<file path="src/rtl/wide_add_pkg.sv">
// wide_add_pkg: shared definitions for the wide_add_seq slice-sequenced adder.
//   SLICE_W  - width of one adder slice
//   state_e  - controller state encoding (2'd3 is illegal and recovers to ST_IDLE)
package wide_add_pkg;

  localparam int unsigned SLICE_W = 16;

  typedef enum logic [1:0] {
    ST_IDLE = 2'd0,
    ST_RUN  = 2'd1,
    ST_DONE = 2'd2
  } state_e;

endpackage

</file>
<file path="src/rtl/wide_add_seq_if.sv">
// wide_add_seq_if: operand/result handshake bundle for wide_add_seq.
//   master: in_valid, a, b, c_in, out_ready (and sub when WIDE_ADD_SUB_EN is defined) out;
//           in_ready, out_valid, sum, c_out, busy in.
//   slave : the mirror image, used by wide_add_seq.
// Optional macro: WIDE_ADD_SUB_EN adds the 1-bit `sub` request signal.
interface wide_add_seq_if #(
  parameter int unsigned WORDS = 4
);
  import wide_add_pkg::*;

  localparam int unsigned W = WORDS * SLICE_W;

  logic         in_valid;
  logic         in_ready;
  logic [W-1:0] a;
  logic [W-1:0] b;
  logic         c_in;
  logic         out_valid;
  logic         out_ready;
  logic [W-1:0] sum;
  logic         c_out;
  logic         busy;
`ifdef WIDE_ADD_SUB_EN
  logic         sub;
`endif

  modport master (
`ifdef WIDE_ADD_SUB_EN
    output sub,
`endif
    output in_valid, a, b, c_in, out_ready,
    input  in_ready, out_valid, sum, c_out, busy
  );

  modport slave (
`ifdef WIDE_ADD_SUB_EN
    input  sub,
`endif
    input  in_valid, a, b, c_in, out_ready,
    output in_ready, out_valid, sum, c_out, busy
  );

endinterface

</file>
<file path="src/rtl/csa_16.sv">
// csa_16: combinational 16-bit carry-select adder.
//   a, b  - 16-bit addends
//   cin   - carry in
//   sum   - 16-bit sum
//   cout  - carry out
module csa_16 (
  input  logic [15:0] a,
  input  logic [15:0] b,
  input  logic        cin,
  output logic [15:0] sum,
  output logic        cout
);

  logic [8:0] lo;
  logic [8:0] hi0;
  logic [8:0] hi1;

  always_comb begin
    lo  = {1'b0, a[7:0]} + {1'b0, b[7:0]} + {8'b0, cin};
    // Upper byte computed for both possible carries, picked by the low carry.
    hi0 = {1'b0, a[15:8]} + {1'b0, b[15:8]};
    hi1 = {1'b0, a[15:8]} + {1'b0, b[15:8]} + 9'd1;
    sum = {(lo[8] ? hi1[7:0] : hi0[7:0]), lo[7:0]};
    cout = lo[8] ? hi1[8] : hi0[8];
  end

endmodule

</file>
<file path="src/rtl/wide_add_seq.sv">
// wide_add_seq: multi-cycle WORDS*16-bit adder. One shared csa_16 walks the operand slices
// LSB first, chaining the carry through carry_q. Result is held until the consumer takes it.
//   clk  - clock, rising edge
//   rst  - synchronous active-high reset
//   bus  - wide_add_seq_if.slave: in_valid/in_ready/a/b/c_in request side,
//          out_valid/out_ready/sum/c_out result side, busy status
// Optional macro: WIDE_ADD_SUB_EN adds bus.sub; when set at acceptance the block computes a-b
// (b slices inverted, initial carry forced to 1, c_out=1 meaning no borrow).
module wide_add_seq
  import wide_add_pkg::*;
#(
  parameter int unsigned WORDS = 4
) (
  input logic          clk,
  input logic          rst,
  wide_add_seq_if.slave bus
);

  localparam int unsigned        IDX_W    = (WORDS > 1) ? $clog2(WORDS) : 1;
  localparam logic [IDX_W-1:0]   IDX_LAST = IDX_W'(WORDS - 1);

  state_e                          state_q;
  logic [IDX_W-1:0]                idx_q;
  logic [WORDS-1:0][SLICE_W-1:0]   a_q;
  logic [WORDS-1:0][SLICE_W-1:0]   b_q;
  logic [WORDS-1:0][SLICE_W-1:0]   sum_q;
  logic                            carry_q;
  logic                            c_out_q;
  logic                            sub_q;
  logic                            in_ready_q;
  logic                            out_valid_q;
  logic                            busy_q;

  logic                            sub_in;
  logic [SLICE_W-1:0]              a_sl;
  logic [SLICE_W-1:0]              b_sl;
  logic [SLICE_W-1:0]              s_sl;
  logic                            co_sl;

`ifdef WIDE_ADD_SUB_EN
  assign sub_in = bus.sub;
`else
  assign sub_in = 1'b0;
`endif

  // Slice select; subtraction is a + ~b + 1 with the +1 injected via the initial carry.
  always_comb begin
    a_sl = a_q[idx_q];
    b_sl = b_q[idx_q] ^ {SLICE_W{sub_q}};
  end

  csa_16 u_csa (
    .a    (a_sl),
    .b    (b_sl),
    .cin  (carry_q),
    .sum  (s_sl),
    .cout (co_sl)
  );

  always_ff @(posedge clk) begin
    if (rst) begin
      state_q     <= ST_IDLE;
      idx_q       <= '0;
      a_q         <= '0;
      b_q         <= '0;
      sum_q       <= '0;
      carry_q     <= 1'b0;
      c_out_q     <= 1'b0;
      sub_q       <= 1'b0;
      in_ready_q  <= 1'b1;
      out_valid_q <= 1'b0;
      busy_q      <= 1'b0;
    end else begin
      case (state_q)
        ST_IDLE: begin
          // in_ready is high throughout IDLE, so in_valid alone completes the handshake.
          if (bus.in_valid) begin
            a_q        <= bus.a;
            b_q        <= bus.b;
            sub_q      <= sub_in;
            carry_q    <= sub_in | bus.c_in;
            idx_q      <= '0;
            state_q    <= ST_RUN;
            in_ready_q <= 1'b0;
            busy_q     <= 1'b1;
          end
        end
        ST_RUN: begin
          sum_q[idx_q] <= s_sl;
          carry_q      <= co_sl;
          if (idx_q == IDX_LAST) begin
            idx_q       <= '0;
            c_out_q     <= co_sl;
            state_q     <= ST_DONE;
            out_valid_q <= 1'b1;
          end else begin
            idx_q <= idx_q + 1'b1;
          end
        end
        ST_DONE: begin
          if (bus.out_ready) begin
            state_q     <= ST_IDLE;
            out_valid_q <= 1'b0;
            busy_q      <= 1'b0;
            in_ready_q  <= 1'b1;
          end
        end
        default: begin
          state_q     <= ST_IDLE;
          idx_q       <= '0;
          out_valid_q <= 1'b0;
          busy_q      <= 1'b0;
          in_ready_q  <= 1'b1;
        end
      endcase
    end
  end

  assign bus.in_ready  = in_ready_q;
  assign bus.out_valid = out_valid_q;
  assign bus.busy      = busy_q;
  assign bus.sum       = sum_q;
  assign bus.c_out     = c_out_q;

endmodule

</file>
<file path="src/flat_wrapper.sv">
// flat-port wrapper written by rule: the top's interface ports become plain ports
module wide_add_seq_flat import wide_add_pkg::*;
#(
  parameter int unsigned WORDS = 4
)
  (clk, rst, bus_in_valid, bus_a, bus_b, bus_c_in, bus_out_ready, bus_in_ready, bus_out_valid, bus_sum, bus_c_out, bus_busy);
  wide_add_seq_if #(.WORDS(WORDS)) bus_i ();
  input logic clk;
  input logic rst;
  input wire logic [$bits(bus_i.in_valid)-1:0] bus_in_valid;
  input wire logic [$bits(bus_i.a)-1:0] bus_a;
  input wire logic [$bits(bus_i.b)-1:0] bus_b;
  input wire logic [$bits(bus_i.c_in)-1:0] bus_c_in;
  input wire logic [$bits(bus_i.out_ready)-1:0] bus_out_ready;
  output wire logic [$bits(bus_i.in_ready)-1:0] bus_in_ready;
  output wire logic [$bits(bus_i.out_valid)-1:0] bus_out_valid;
  output wire logic [$bits(bus_i.sum)-1:0] bus_sum;
  output wire logic [$bits(bus_i.c_out)-1:0] bus_c_out;
  output wire logic [$bits(bus_i.busy)-1:0] bus_busy;
  assign bus_i.in_valid = bus_in_valid;
  assign bus_i.a = bus_a;
  assign bus_i.b = bus_b;
  assign bus_i.c_in = bus_c_in;
  assign bus_i.out_ready = bus_out_ready;
  assign bus_in_ready = bus_i.in_ready;
  assign bus_out_valid = bus_i.out_valid;
  assign bus_sum = bus_i.sum;
  assign bus_c_out = bus_i.c_out;
  assign bus_busy = bus_i.busy;
  wide_add_seq #(.WORDS(WORDS)) u_core (.clk(clk), .rst(rst), .bus(bus_i));
endmodule
</file>
<file path="config.mk">
export PLATFORM = ihp-sg13g2
export DESIGN_NAME = wide_add_seq_flat
export DESIGN_NICKNAME = d
export VERILOG_FILES = /design/src/rtl/wide_add_pkg.sv /design/src/rtl/wide_add_seq_if.sv /design/src/rtl/csa_16.sv /design/src/rtl/wide_add_seq.sv /design/src/flat_wrapper.sv
export SDC_FILE = /design/constraint.sdc
export NUM_CORES = 1
export LEC_CHECK = 0
export BUFFER_PORTS_ARGS = -buffer_cell sg13g2_buf_2
export CAP_MARGIN = 20
export CORE_UTILIZATION = 53
export CTS_CLUSTER_DIAMETER = 200
export DETAILED_ROUTE_END_ITERATION = 8
export PLACE_DENSITY = 0.84
export RECOVER_POWER = 50
export REMOVE_ABC_BUFFERS = 1
export SYNTH_ARGS = -nofsm -noshare
export SYNTH_HDL_FRONTEND = slang
export SYNTH_SLANG_ARGS = --single-unit
export TNS_END_PERCENT = 20
</file>
<file path="constraint.sdc">
create_clock -name clk -period 3.7 [get_ports clk]
set_input_delay 0.74 -clock clk [delete_from_list [all_inputs] [get_ports clk]]
set_output_delay 0.74 -clock clk [all_outputs]
set_load 0.05 [all_outputs]
</file>
-- Word-level counts from Yosys, hierarchy flattened
Index checks and enable logic that the tools add are counted.
W data, S select, Z words.
- register bits after elaboration: 201
- input bits: 133
- output and inout bits: 68
- logic and storage cells: 71
- add/sub/neg operators: 5
- $lt $le $gt $ge: 2
- eq/ne operators: 6
- mux-type cells: 26
- bitwise operators: 3
- reduce and logical (&&, ||, !) cells: 10
- operators with widths (operator ; number):
    $bmux W16 S2 ; 2
    $bwmux W64 ; 1
    $mux W16 ; 3
    $demux W16 S2 ; 1
    $add A8 B8 Y9 ; 2
    $pmux W2 S3 ; 2
    $mux W2 ; 5
    $add A9 B1 Y9 ; 1
    $add A9 B1 Y9 const B ; 1
    $pmux W1 S3 ; 3
    $reduce_and A3 Y1 ; 3
    $mux W8 ; 1
    $reduce_and A2 Y1 ; 4
    $mux W1 ; 7
    $eq A2 B2 Y1 const B ; 2
    $ne A2 B2 Y1 const B ; 2
    $lt A2 B3 Y1 const B ; 1
    $not A1 Y1 ; 3
    $add A2 B1 Y2 const B ; 1
    $eq A2 B1 Y1 const B ; 1
    $ge A2 B1 Y1 const B ; 1
    $logic_not A2 Y1 ; 1
    $ne A2 B1 Y1 const B ; 1
    $pmux W1 S2 ; 1
    other kinds (2) ; 2

-- Longest topological paths before layout
Gate-level depths: netlist of the first run.
- word-level depth: 6
- mapped depth: 16
- depth with buffers taken out: 10

-- Modules after synthesis
From an unflattened synthesis of the first run, not the netlist that was laid out.
- cell total of the unflattened synthesis: 1049
- area, all modules: 19716.9 um^2
- by module, submodules not included (module ; times used ; cells an instance ; area an instance (um^2) ; seq. area each (um^2)):
    wide_add_seq ; 1 ; 897 ; 18124.0 ; 9846.7
    csa_16 ; 1 ; 152 ; 1592.9 ; 0.0

-- Least setup slack after synthesis of the first run
Ideal clock, no wire load.
- path kind: flip-flop to flip-flop
- start point: register u_core.idx_q[0]
- end point: register u_core.sum_q (netlist bit u_core.bus.sum[31])
- setup time: 0.121 ns
- data arrival time: 2.054 ns
- data required time: 3.579 ns
- slack: 1.525 ns
- cell stages (with the launch flop): 15
- buffers on the path: 4
- period minus slack after synthesis: 2.175 ns
- cells stage by stage: dfrbpq_1 > buf_16 > buf_16 > mux4_1 > buf_2 > xor2_1 > mux2_1 > or3_1 > a221oi_1 > nand3_1 > a21o_1 > a221oi_1 > buf_8 > mux2_1 > nand2b_1
- longest elaborated chain between the ends: 6
- elaborated cells between the ends (all ways): 15
- classes of those cells: add/sub: 4; order compare: 2; mux: 8; reduce/logical: 1
- RTL lines (item ; RTL line ; text):
    from (decl) ; wide_add_seq.sv:23 ; logic [IDX_W-1:0] idx_q;
    from (signal assigned) ; wide_add_seq.sv:97 ; idx_q <= idx_q + 1'b1;
    $bmux W16 S2 (on tied branches) ; wide_add_seq.sv:48, wide_add_seq.sv:49 ;
    $mux W16 (on tied branches) ; wide_add_seq.sv:48, wide_add_seq.sv:49 ;
    $add A8 B8 Y9 (on tied branches) ; csa_16.sv:21, csa_16.sv:22, csa_16.sv:19 ;
    $add A9 B1 Y9 (on tied branches) ; csa_16.sv:22, csa_16.sv:19 ;
    $mux W8 ; csa_16.sv:23 ; sum = {(lo[8] ? hi1[7:0] : hi0[7:0]), lo[7:0]};
    $bwmux W64 * ; wide_add_seq.sv:89 ; sum_q[idx_q] <= s_sl;
    to (signal, indexed assignment) ; wide_add_seq.sv:89 ;
    to (decl) ; wide_add_seq.sv:26 ; logic [WORDS-1:0][SLICE_W-1:0] sum_q;
Mark *: on every way between the ends. The rest lies on a longest branch, timed or not. The select of a mux whose other input is x is not followed.
A chain may end at the register's enable or synchronous reset.

-- Worst setup path after layout of the first run
Same ends and word-level chain as after synthesis.

==> results.toml, run 1 <==
[setup_path]
worst-setup-path-type = "reg2reg"
endpoint_kind = "flop"
start_kind = "flop"
crit_arrival_ps = 3350
cp.required_ps = 3880
crit_fanout = 8

[grt]
grt_overflow = 0
grt_pass1_vias = 9126
grt_antenna_before_repair = 0
grt_usage_pct = 10.8
grt_pass1_wl_um = 62400
grt_max_degree = 9

[timing]
drv_fanout = 0
skew_ps = 8.51
min_period_over_period_pct = 85.6
min_period_ps = 3170
slew_headroom_pct = 74.4
tightest_slew_ps = 641
final_max_slew_viol_count = 0
setup_slack_ps = 531
setup_viol = 0
hold_viol = 0
achievable-frequency_mhz = 316
rsz0062_at_grt = "no"

[yosys]
synth_cell_types = 31
syn_area_um2 = 18600
ys_seq_area_share_pct = 53.0
synth.avg_cell_area_um2 = 16.8
syn-instance-count = 1105
synth-seq-cells = 201
ys.flop_type = "dfrbpq_1"
synth_warnings = 1

[finish]
seqCellArea_um2 = 9850
fillCellCount = 1656
n_antenna_cell = 0
nNetsFinal = 1682
layout_common_cells = "nand2_1 (346), dfrbpq_1 (201), tiehi (201)"
multi_input_area_um2 = 7840
post-route-util_pct = 66.7
mostFrequentLayoutCell = "nand2_1"
drive_gt1_share_pct = 10.8
area_growth_pct = 24.1
final_cells = 1551

[route]
drt_iter0_markers = 473
drt-wirelength-per-cell_um = 26.1
via_per_inst = 5.62
metal4_length_um = 1360
vias = 8712
wl_metal3_um = 17300
first_pass_iters = 4
ant_nets = 0
wl_um = 40500
drc = 0
wl_metal2_um = 21900

[floorplan]
die_area_um2 = 49400
dieWidth_um = 222
die-height_um = 222
tapCellCount = 0
initial_utilization_pct = 53.7
ios = 201
num_rows = 49
core_um2 = 34600

[placement]
dpl.cell_count = 1516
post-place-ws_ps = 548
portBuffers = 200
dpl.hpwl_um = 32600
gp_congestion = 0.545

[clock_tree]
clk_pin_slew_worst_paths_ps = 30
cts_setup_buffers = 0
cts-root-buf = "buf_8"
cts_sinks = 201
cts-htree-levels = 2
numCtsBuffers = 31
cts_hold_buffers = 0
ctsResizeCount = 0
insertion_delay_ps = 300
cts_tree = "done"
clockBufferDepth = 3

[pwr]
switchingPower_mw = 0.958
sw_frac_of_total_pct = 17.6
power_frac_clock_pct = 34.4
p_int_mw = 4.47
vdd.ir_drop.worst_v = 0.00678
power.leakage_nw = 850
p_per_area_nw_per_um2 = 236
p_comb_share_pct = 8.4
seqPwrFrac_pct = 57.1

[run]
cap_viol_max_count = 0

[run_status]
status = "finished clean"

[hold_path]
min_path_type = "reg2reg"
## worst paths after layout
path,start,to,slack [ps],cells after the start
setup / recovery,u_core.idx_q[0],u_core.bus.sum[31],530,10
hold / removal,u_core.bus.sum[63],u_core.bus.sum[63],290,2
setup reg to reg,u_core.idx_q[0],u_core.bus.sum[31],530,10
hold reg to reg,u_core.bus.sum[63],u_core.bus.sum[63],290,2
## state kept, by name (all words and copies together), names as in the netlist
| signal | count |
|---|---|
| u_core.bus.in_ready | 1 |
| u_core.bus.busy | 1 |
| u_core.carry_q | 1 |
| u_core.b_q | 64 |
| u_core.bus.sum | 64 |
| u_core.a_q | 64 |
| u_core.bus.out_valid | 1 |
| u_core.idx_q | 2 |
| u_core.bus.c_out | 1 |
| u_core.state_q | 2 |
## power groups by stage
stage	sequential (mW)	clock, mW	combinational, mW
floorplan	3.15	0	0.267
global placement	3.13	0	0.442
detailed placement	3.13	0	0.455
CTS	3.10	1.88	0.458
global route	3.11	1.96	0.507
finish	3.10	1.87	0.459
## metrics by stage
| step | setup TNS [ps] | cell area (um^2) | power (mW) | hold WS (ps) |
|---|---|---|---|---|
| 2_1_floorplan | -7010 | 19200 | 3.42 | 271 |
| 3_3_place_gp | 0 | 21700 | 3.57 | 282 |
| 3_5_place_dp | 0 | 21700 | 3.58 | 291 |
| 4_1_cts | 0 | 23200 | 5.45 | 298 |
| 5_1_grt | 0 | 23100 | 5.58 | 309 |
| 6_report | 0 | 23100 | 5.43 | 294 |
## worst max-delay path: stages (launching register included)
cell and delay, ps:
dfrbpq_1 260, buf_1 330, mux4_1 310, a22oi_1 120
and3_1 110, a221oi_1 490, a21o_1 300, nand3_1 180
a221oi_1 580, mux2_1 280, nand2b_1 80
## final cells by class
cell class                      count  area share [%]
Sequential cell                   201            42.7
Clock buffer                       34            6.22
Timing Repair Buffer              304            10.6
Tie cell                          201            6.33
Multi-Input combinational cell    805            34.0
Clock inverter                      1          0.0236
Inverter                            5           0.118
## routing by layer
layer / track usage [%] / part of all wire [%] / vias up
Metal1: - / - / 4585
Metal2: 27.5 / 54 / 3919
Metal3: 16.4 / 43 / 208
Metal4: 0.329 / 3.4 / 0
Metal5: 0 / 0 / -
## logic make-up (layout without fill, tap and decap cells)
logic type | count (synthesis) | after routing | share of synthesized area (%)
simple gates | 500 | 500 | 20.7
compound gates | 232 | 232 | 11.7
flops | 201 | 201 | 53.0
buf+inv | 98 | 344 | 4.79
mux | 39 | 39 | 7.14
xor+xnor | 34 | 34 | 2.66
other cells | 1 | 201 | 0.0391
## synth_stat cells, types with 2 or more instances
cell type | number | area [um^2]
mux4_1 | 31 | 1180
nor2_1 | 71 | 515
nand3b_1 | 3 | 38.1
inv_1 | 5 | 27.2
buf_4 | 2 | 29.0
nand2b_1 | 7 | 63.5
a21oi_1 | 191 | 1730
a221oi_1 | 6 | 87.1
nand3_1 | 7 | 63.5
or2_1 | 10 | 90.7
buf_1 | 79 | 573
nor2b_1 | 4 | 36.3
nor4_1 | 5 | 54.4
a21o_1 | 10 | 127
buf_16 | 3 | 136
buf_2 | 6 | 54.4
dfrbpq_1 | 201 | 9850
nand4_1 | 3 | 32.7
and3_1 | 4 | 50.8
xor2_1 | 11 | 160
o21ai_1 | 21 | 191
mux2_1 | 8 | 145
and2_1 | 9 | 81.6
buf_8 | 3 | 70.8
xnor2_1 | 23 | 334
or3_1 | 3 | 38.1
nor3_1 | 27 | 245
a22oi_1 | 4 | 43.4
nand2_1 | 346 | 2510
Note: power is estimated with default switching activity, not from simulation.
==> run 2, diff against run 1 <==
--- a/config.mk
+++ b/config.mk
@@ -7,10 +7,10 @@
 export LEC_CHECK = 0
 export BUFFER_PORTS_ARGS = -buffer_cell sg13g2_buf_2
 export CAP_MARGIN = 20
-export CORE_UTILIZATION = 53
+export CORE_UTILIZATION = 50
 export CTS_CLUSTER_DIAMETER = 200
 export DETAILED_ROUTE_END_ITERATION = 8
-export PLACE_DENSITY = 0.84
+export PLACE_DENSITY = 0.8
 export RECOVER_POWER = 50
 export REMOVE_ABC_BUFFERS = 1
 export SYNTH_ARGS = -nofsm -noshare
==> run 2 against run 1 <==
  * Non-clock buffer count up 4
  * Clock power hardly changed
  * Count of clock-buffer cells in the layout is the same
  * Sequential share of layout area about the same
  * Worst hold slack about the same
  * Register-to-register slack barely moved
  * Via count decreased by 2.0%
  * Global-route usage decreased by 0.86 points
  * Critical path type unchanged
  * Highest routed layer is now Metal5
==> results.toml, run 2 (same netlist as run 1, synthesis figures left out) <==
[floorplan]
core_um2 = 36400
initial_utilization_pct = 51.1
dieWidth_um = 228
ios = 201
tapCellCount = 0
num_rows = 50
die-height_um = 228
die_area_um2 = 51900

[placement]
gp_congestion = 0.541
dpl.hpwl_um = 32000
portBuffers = 200
placed_area_um2 = 21800

[hold_path]
min_path_type = "reg2reg"
worstHoldPathCells = 2

[pwr]
total_power_mw = 5.42
sw_frac_of_total_pct = 17.5
p_comb_share_pct = 8.4
vdd.ir_drop.worst_v = 0.00577
power_frac_clock_pct = 34.5
p_int_mw = 4.47
p_per_area_nw_per_um2 = 235
switchingPower_mw = 0.950
seqPwrFrac_pct = 57.1
power.leakage_nw = 943

[timing]
min_period_ps = 3170
skew_ps = 9.25
rsz0062_at_grt = "no"
finalHoldWorstSlack_ps = 294
final_max_slew_viol_count = 0
drv_fanout = 0
tightest_slew_ps = 751
achievable-frequency_mhz = 315
slew_headroom_pct = 70.1
hold_viol = 0
min_period_over_period_pct = 85.8
setup_viol = 0

[setup_path]
crit_top_cell = "a221oi_1"
path_cells = "buf_1 > mux4_1 > a22oi_1 > and3_1 > a221oi_1 > a21o_1 > nand3_1 > a221oi_1 > mux2_1 > nand2b_1"
cp.required_ps = 3870
crit_fanout = 8
crit_path_max_incr_delay_ps = 520
slowest_stage = "a221oi_1"
r2r.worst_path.cells = 10
worst-setup-path-type = "reg2reg"
endpoint_kind = "flop"
start_kind = "flop"
crit_arrival_ps = 3350

[route]
drt-wirelength-per-cell_um = 25.1
wl_um = 39100
ant_nets = 0
via_per_inst = 5.49
drt_iter0_markers = 392
first_pass_iters = 4
vias = 8534
drc = 0

[clock_tree]
cts_tree = "done"
cts_hold_buffers = 0
cts-root-buf = "buf_8"
cts_sinks = 201
clk_pin_slew_worst_paths_ps = 30
ctsResizeCount = 0
clockBufferDepth = 3
cts_setup_buffers = 0
cts-htree-levels = 2
insertion_delay_ps = 300
numCtsBuffers = 31

[grt]
grt_usage_pct = 9.91
gr-usage-metal2_pct = 24.4
grt_overflow = 0
grt_pass1_vias = 8965
busiest_layer = "Metal2"
grt_antenna_before_repair = 0
grt_pass1_wl_um = 60700
grtUsagemetal3_pct = 15.8
grt_use_metal4_pct = 0.286
grt_max_degree = 9

[finish]
fillCellCount = 1883
n_antenna_cell = 0
mostFrequentLayoutCell = "nand2_1"
fin_area_um2 = 23100
area_growth_pct = 24.2
post-route-util_pct = 63.4
layout_common_cells = "nand2_1 (346), dfrbpq_1 (201), tiehi (201)"
nNetsFinal = 1686
drive_gt1_share_pct = 10.6

[run]
cap_viol_max_count = 0

[run_status]
status = "finished clean"
[run 2: cell types whose count changed in the layout (fill, tap and decap cells not counted), sizes merged]
cell and change:
buf +4
[run 2: through the flow]
stage          setup TNS (ps)  instances  worst slack (ps)
3_5_place_dp                0       1520               508
4_1_cts                     0       1555               480
3_3_place_gp                0       1520               652
2_1_floorplan           -7010       1212             -54.8
5_1_grt                     0       1555               238
6_report                    0       1555               527
[run 2: final timing paths]
path                                         start                  to  slack, ps
worst max-delay path               u_core.idx_q[0]  u_core.bus.sum[63]        530
worst min-delay path            u_core.bus.sum[46]  u_core.bus.sum[46]        290
worst max register to register     u_core.idx_q[0]  u_core.bus.sum[63]        530
worst min register to register  u_core.bus.sum[46]  u_core.bus.sum[46]        290
[run 2: routing by layer]
metal	vias to the layer above	routed length, um	part of all wire [%]
Metal1	4593	-	-
Metal2	3834	20700	53
Metal3	104	17500	45
Metal4	3	843	2.2
Metal5	-	3	0.0077
[run 2: power groups by stage]
stage	combinational, mW	clock (mW)	sequential [mW]
4_1_cts	0.457	1.88	3.10
5_1_grt	0.505	1.96	3.11
6_report	0.456	1.87	3.10
3_5_place_dp	0.455	0	3.12
3_3_place_gp	0.444	0	3.12
2_1_floorplan	0.267	0	3.15
[run 2: critical path, delay by kind of cell, from the launching register on]
kind            cells  cell delay [ps]
compound gates      4             1400
buf+inv             1              360
flops               1              310
mux                 2              580
simple gates        3              380
[run 2: layout make-up]
type | count | area [um^2] | area share, %
flip-flops and latches | 201 | 9850 | 42.7
multi-input cells | 805 | 7840 | 34.0
repair buffers | 308 | 2470 | 10.7
tie cells | 201 | 1460 | 6.32
clock buffers | 34 | 1430 | 6.21
inverters | 5 | 27.2 | 0.118
clock inverters | 1 | 5.44 | 0.0236
==> run 3, diff against run 2 <==
--- a/config.mk
+++ b/config.mk
@@ -7,10 +7,12 @@
 export LEC_CHECK = 0
 export BUFFER_PORTS_ARGS = -buffer_cell sg13g2_buf_2
 export CAP_MARGIN = 20
-export CORE_UTILIZATION = 50
+export CELL_PAD_IN_SITES_DETAIL_PLACEMENT = 2
+export CELL_PAD_IN_SITES_GLOBAL_PLACEMENT = 2
+export CORE_UTILIZATION = 40
 export CTS_CLUSTER_DIAMETER = 200
 export DETAILED_ROUTE_END_ITERATION = 8
-export PLACE_DENSITY = 0.8
+export PLACE_DENSITY = 0.93
 export RECOVER_POWER = 50
 export REMOVE_ABC_BUFFERS = 1
 export SYNTH_ARGS = -nofsm -noshare
==> run 3 against run 2 <==
  * Sequential share of layout area rose by 0.067 points
  * Highest routed layer is now Metal4
  * Die area rose by 21%
  * Global-route usage rose by 0.56 points
  * Clock skew rose by 1.3 ps
  * Non-clock buffer count fell by 5
  * Via count rose by 4.4%
  * Fmax fell by 0.95%
==> results.toml, run 3 (same netlist as run 1, synthesis figures left out) <==
[setup_path]
start_kind = "flop"
cp.required_ps = 3880
r2r-start = "u_core.idx_q[1]"
crit_start = "u_core.idx_q[1]"
r2r_slack_ps = 500
r2r_end = "u_core.bus.sum[31]"
worst-setup-path-type = "reg2reg"
crit_fanout = 8
endpoint_kind = "flop"
crit_arrival_ps = 3390
r2r.worst_path.cells = 11

[placement]
post-place-ws_ps = 526
dpl.hpwl_um = 39400
dpl.cell_count = 1515
portBuffers = 200
gp_congestion = 0.528

[finish]
area_growth_pct = 24.0
multi_input_area_um2 = 7840
drive_gt1_share_pct = 10.6
final_cells = 1550
layout_common_cells = "nand2_1 (346), dfrbpq_1 (201), tiehi (201)"
fillCellCount = 2923
seqCellArea_um2 = 9850
n_antenna_cell = 0
nNetsFinal = 1681
mostFrequentLayoutCell = "nand2_1"

[clock_tree]
cts-htree-levels = 2
cts_sinks = 201
numCtsBuffers = 31
clk_pin_slew_worst_paths_ps = 30
ctsResizeCount = 0
cts_setup_buffers = 0
cts_hold_buffers = 0
cts-root-buf = "buf_8"
cts_tree = "done"
clockBufferDepth = 3
insertion_delay_ps = 310

[timing]
final_max_slew_viol_count = 0
skew_ps = 10.6
setup_slack_ps = 496
tightest_slew_ps = 637
setup_viol = 0
slew_headroom_pct = 74.6
rsz0062_at_grt = "no"
drv_fanout = 0
hold_viol = 0
min_period_over_period_pct = 86.6
achievable-frequency_mhz = 312
min_period_ps = 3200

[floorplan]
ios = 201
dieWidth_um = 251
core_um2 = 45500
num_rows = 56
tapCellCount = 0
die_area_um2 = 62800
die-height_um = 251
initial_utilization_pct = 40.8

[hold_path]
hold_end = "u_core.bus.sum[15]"
min_path_type = "reg2reg"
worstHoldPathCells = 2
min-delay-start = "u_core.bus.sum[15]"

[run_status]
status = "finished clean"

[pwr]
p_per_area_nw_per_um2 = 238
total_power_mw = 5.49
vdd.ir_drop.worst_v = 0.00667
power.leakage_nw = 1470

[route]
drc = 0
first_pass_iters = 4
vias = 8910
via_per_inst = 5.75
wl_um = 50100
ant_nets = 0
drt-wirelength-per-cell_um = 32.3
drt_iter0_markers = 427

[grt]
grt_pass1_vias = 9823
grt_usage_pct = 10.5
grt_pass1_wl_um = 75800
grt_antenna_before_repair = 0
grt_use_metal4_pct = 0.208
grtUsagemetal3_pct = 15.4
grt_overflow = 0
gr-usage-metal2_pct = 27.6
grt_max_degree = 9
busiest_layer = "Metal2"

[run]
cap_viol_max_count = 0
run 3: cell types whose count changed in the layout (fill, tap and decap cells not counted), sizes merged:
| cell | delta |
|---|---|
| buf | -5 |
run 3: critical path, stage by stage, from the launching register on:
cell and delay (ps):
dfrbpq_1 250, buf_1 270, buf_1 270, mux4_1 210
a22oi_1 100, and3_1 110, a221oi_1 520, a21o_1 300
nand3_1 180, a221oi_1 520, mux2_1 270, nand2b_1 80
run 3: where the power goes:
part           total (mW)  internal, mW  switching (mW)
sequential           3.10          3.06          0.0422
clock                1.90          1.23           0.663
combinational       0.487         0.179           0.308
run 3: layout make-up:
class	instances	share of cell area, %
clock buffer	34	6.22
tie	201	6.33
sequential	201	42.7
inverter	5	0.118
multi-input combinational	805	34.0
timing repair buffer	303	10.6
clock inverter	1	0.0236
run 3: metal layers:
metal / routed length [um] / part of all wire, %
Metal5: 0 / 0
Metal4: 945 / 1.9
Metal3: 20800 / 41
Metal2: 28400 / 57
run 3: metrics by stage:
step	utilization, %	instance area, um^2	hold WS [ps]	TNS (ps)
2_1_floorplan	-	19200	271	-7010
3_3_place_gp	47.8	21700	289	0
3_5_place_dp	47.8	21700	292	0
4_1_cts	50.9	23200	299	0
5_1_grt	50.6	23000	312	0
6_report	50.6	23000	290	0
run 3: worst max-delay path by stage:
stage                         endpoint  slack (ps)  cells after the start
floorplan                u_core.a_q[0]         -50                      4
global placement    u_core.bus.sum[31]         630                     10
detailed placement  u_core.bus.sum[31]         530                     10
CTS                 u_core.bus.sum[31]         510                     10
global route        u_core.bus.sum[31]         250                     11
finish              u_core.bus.sum[31]         500                     11
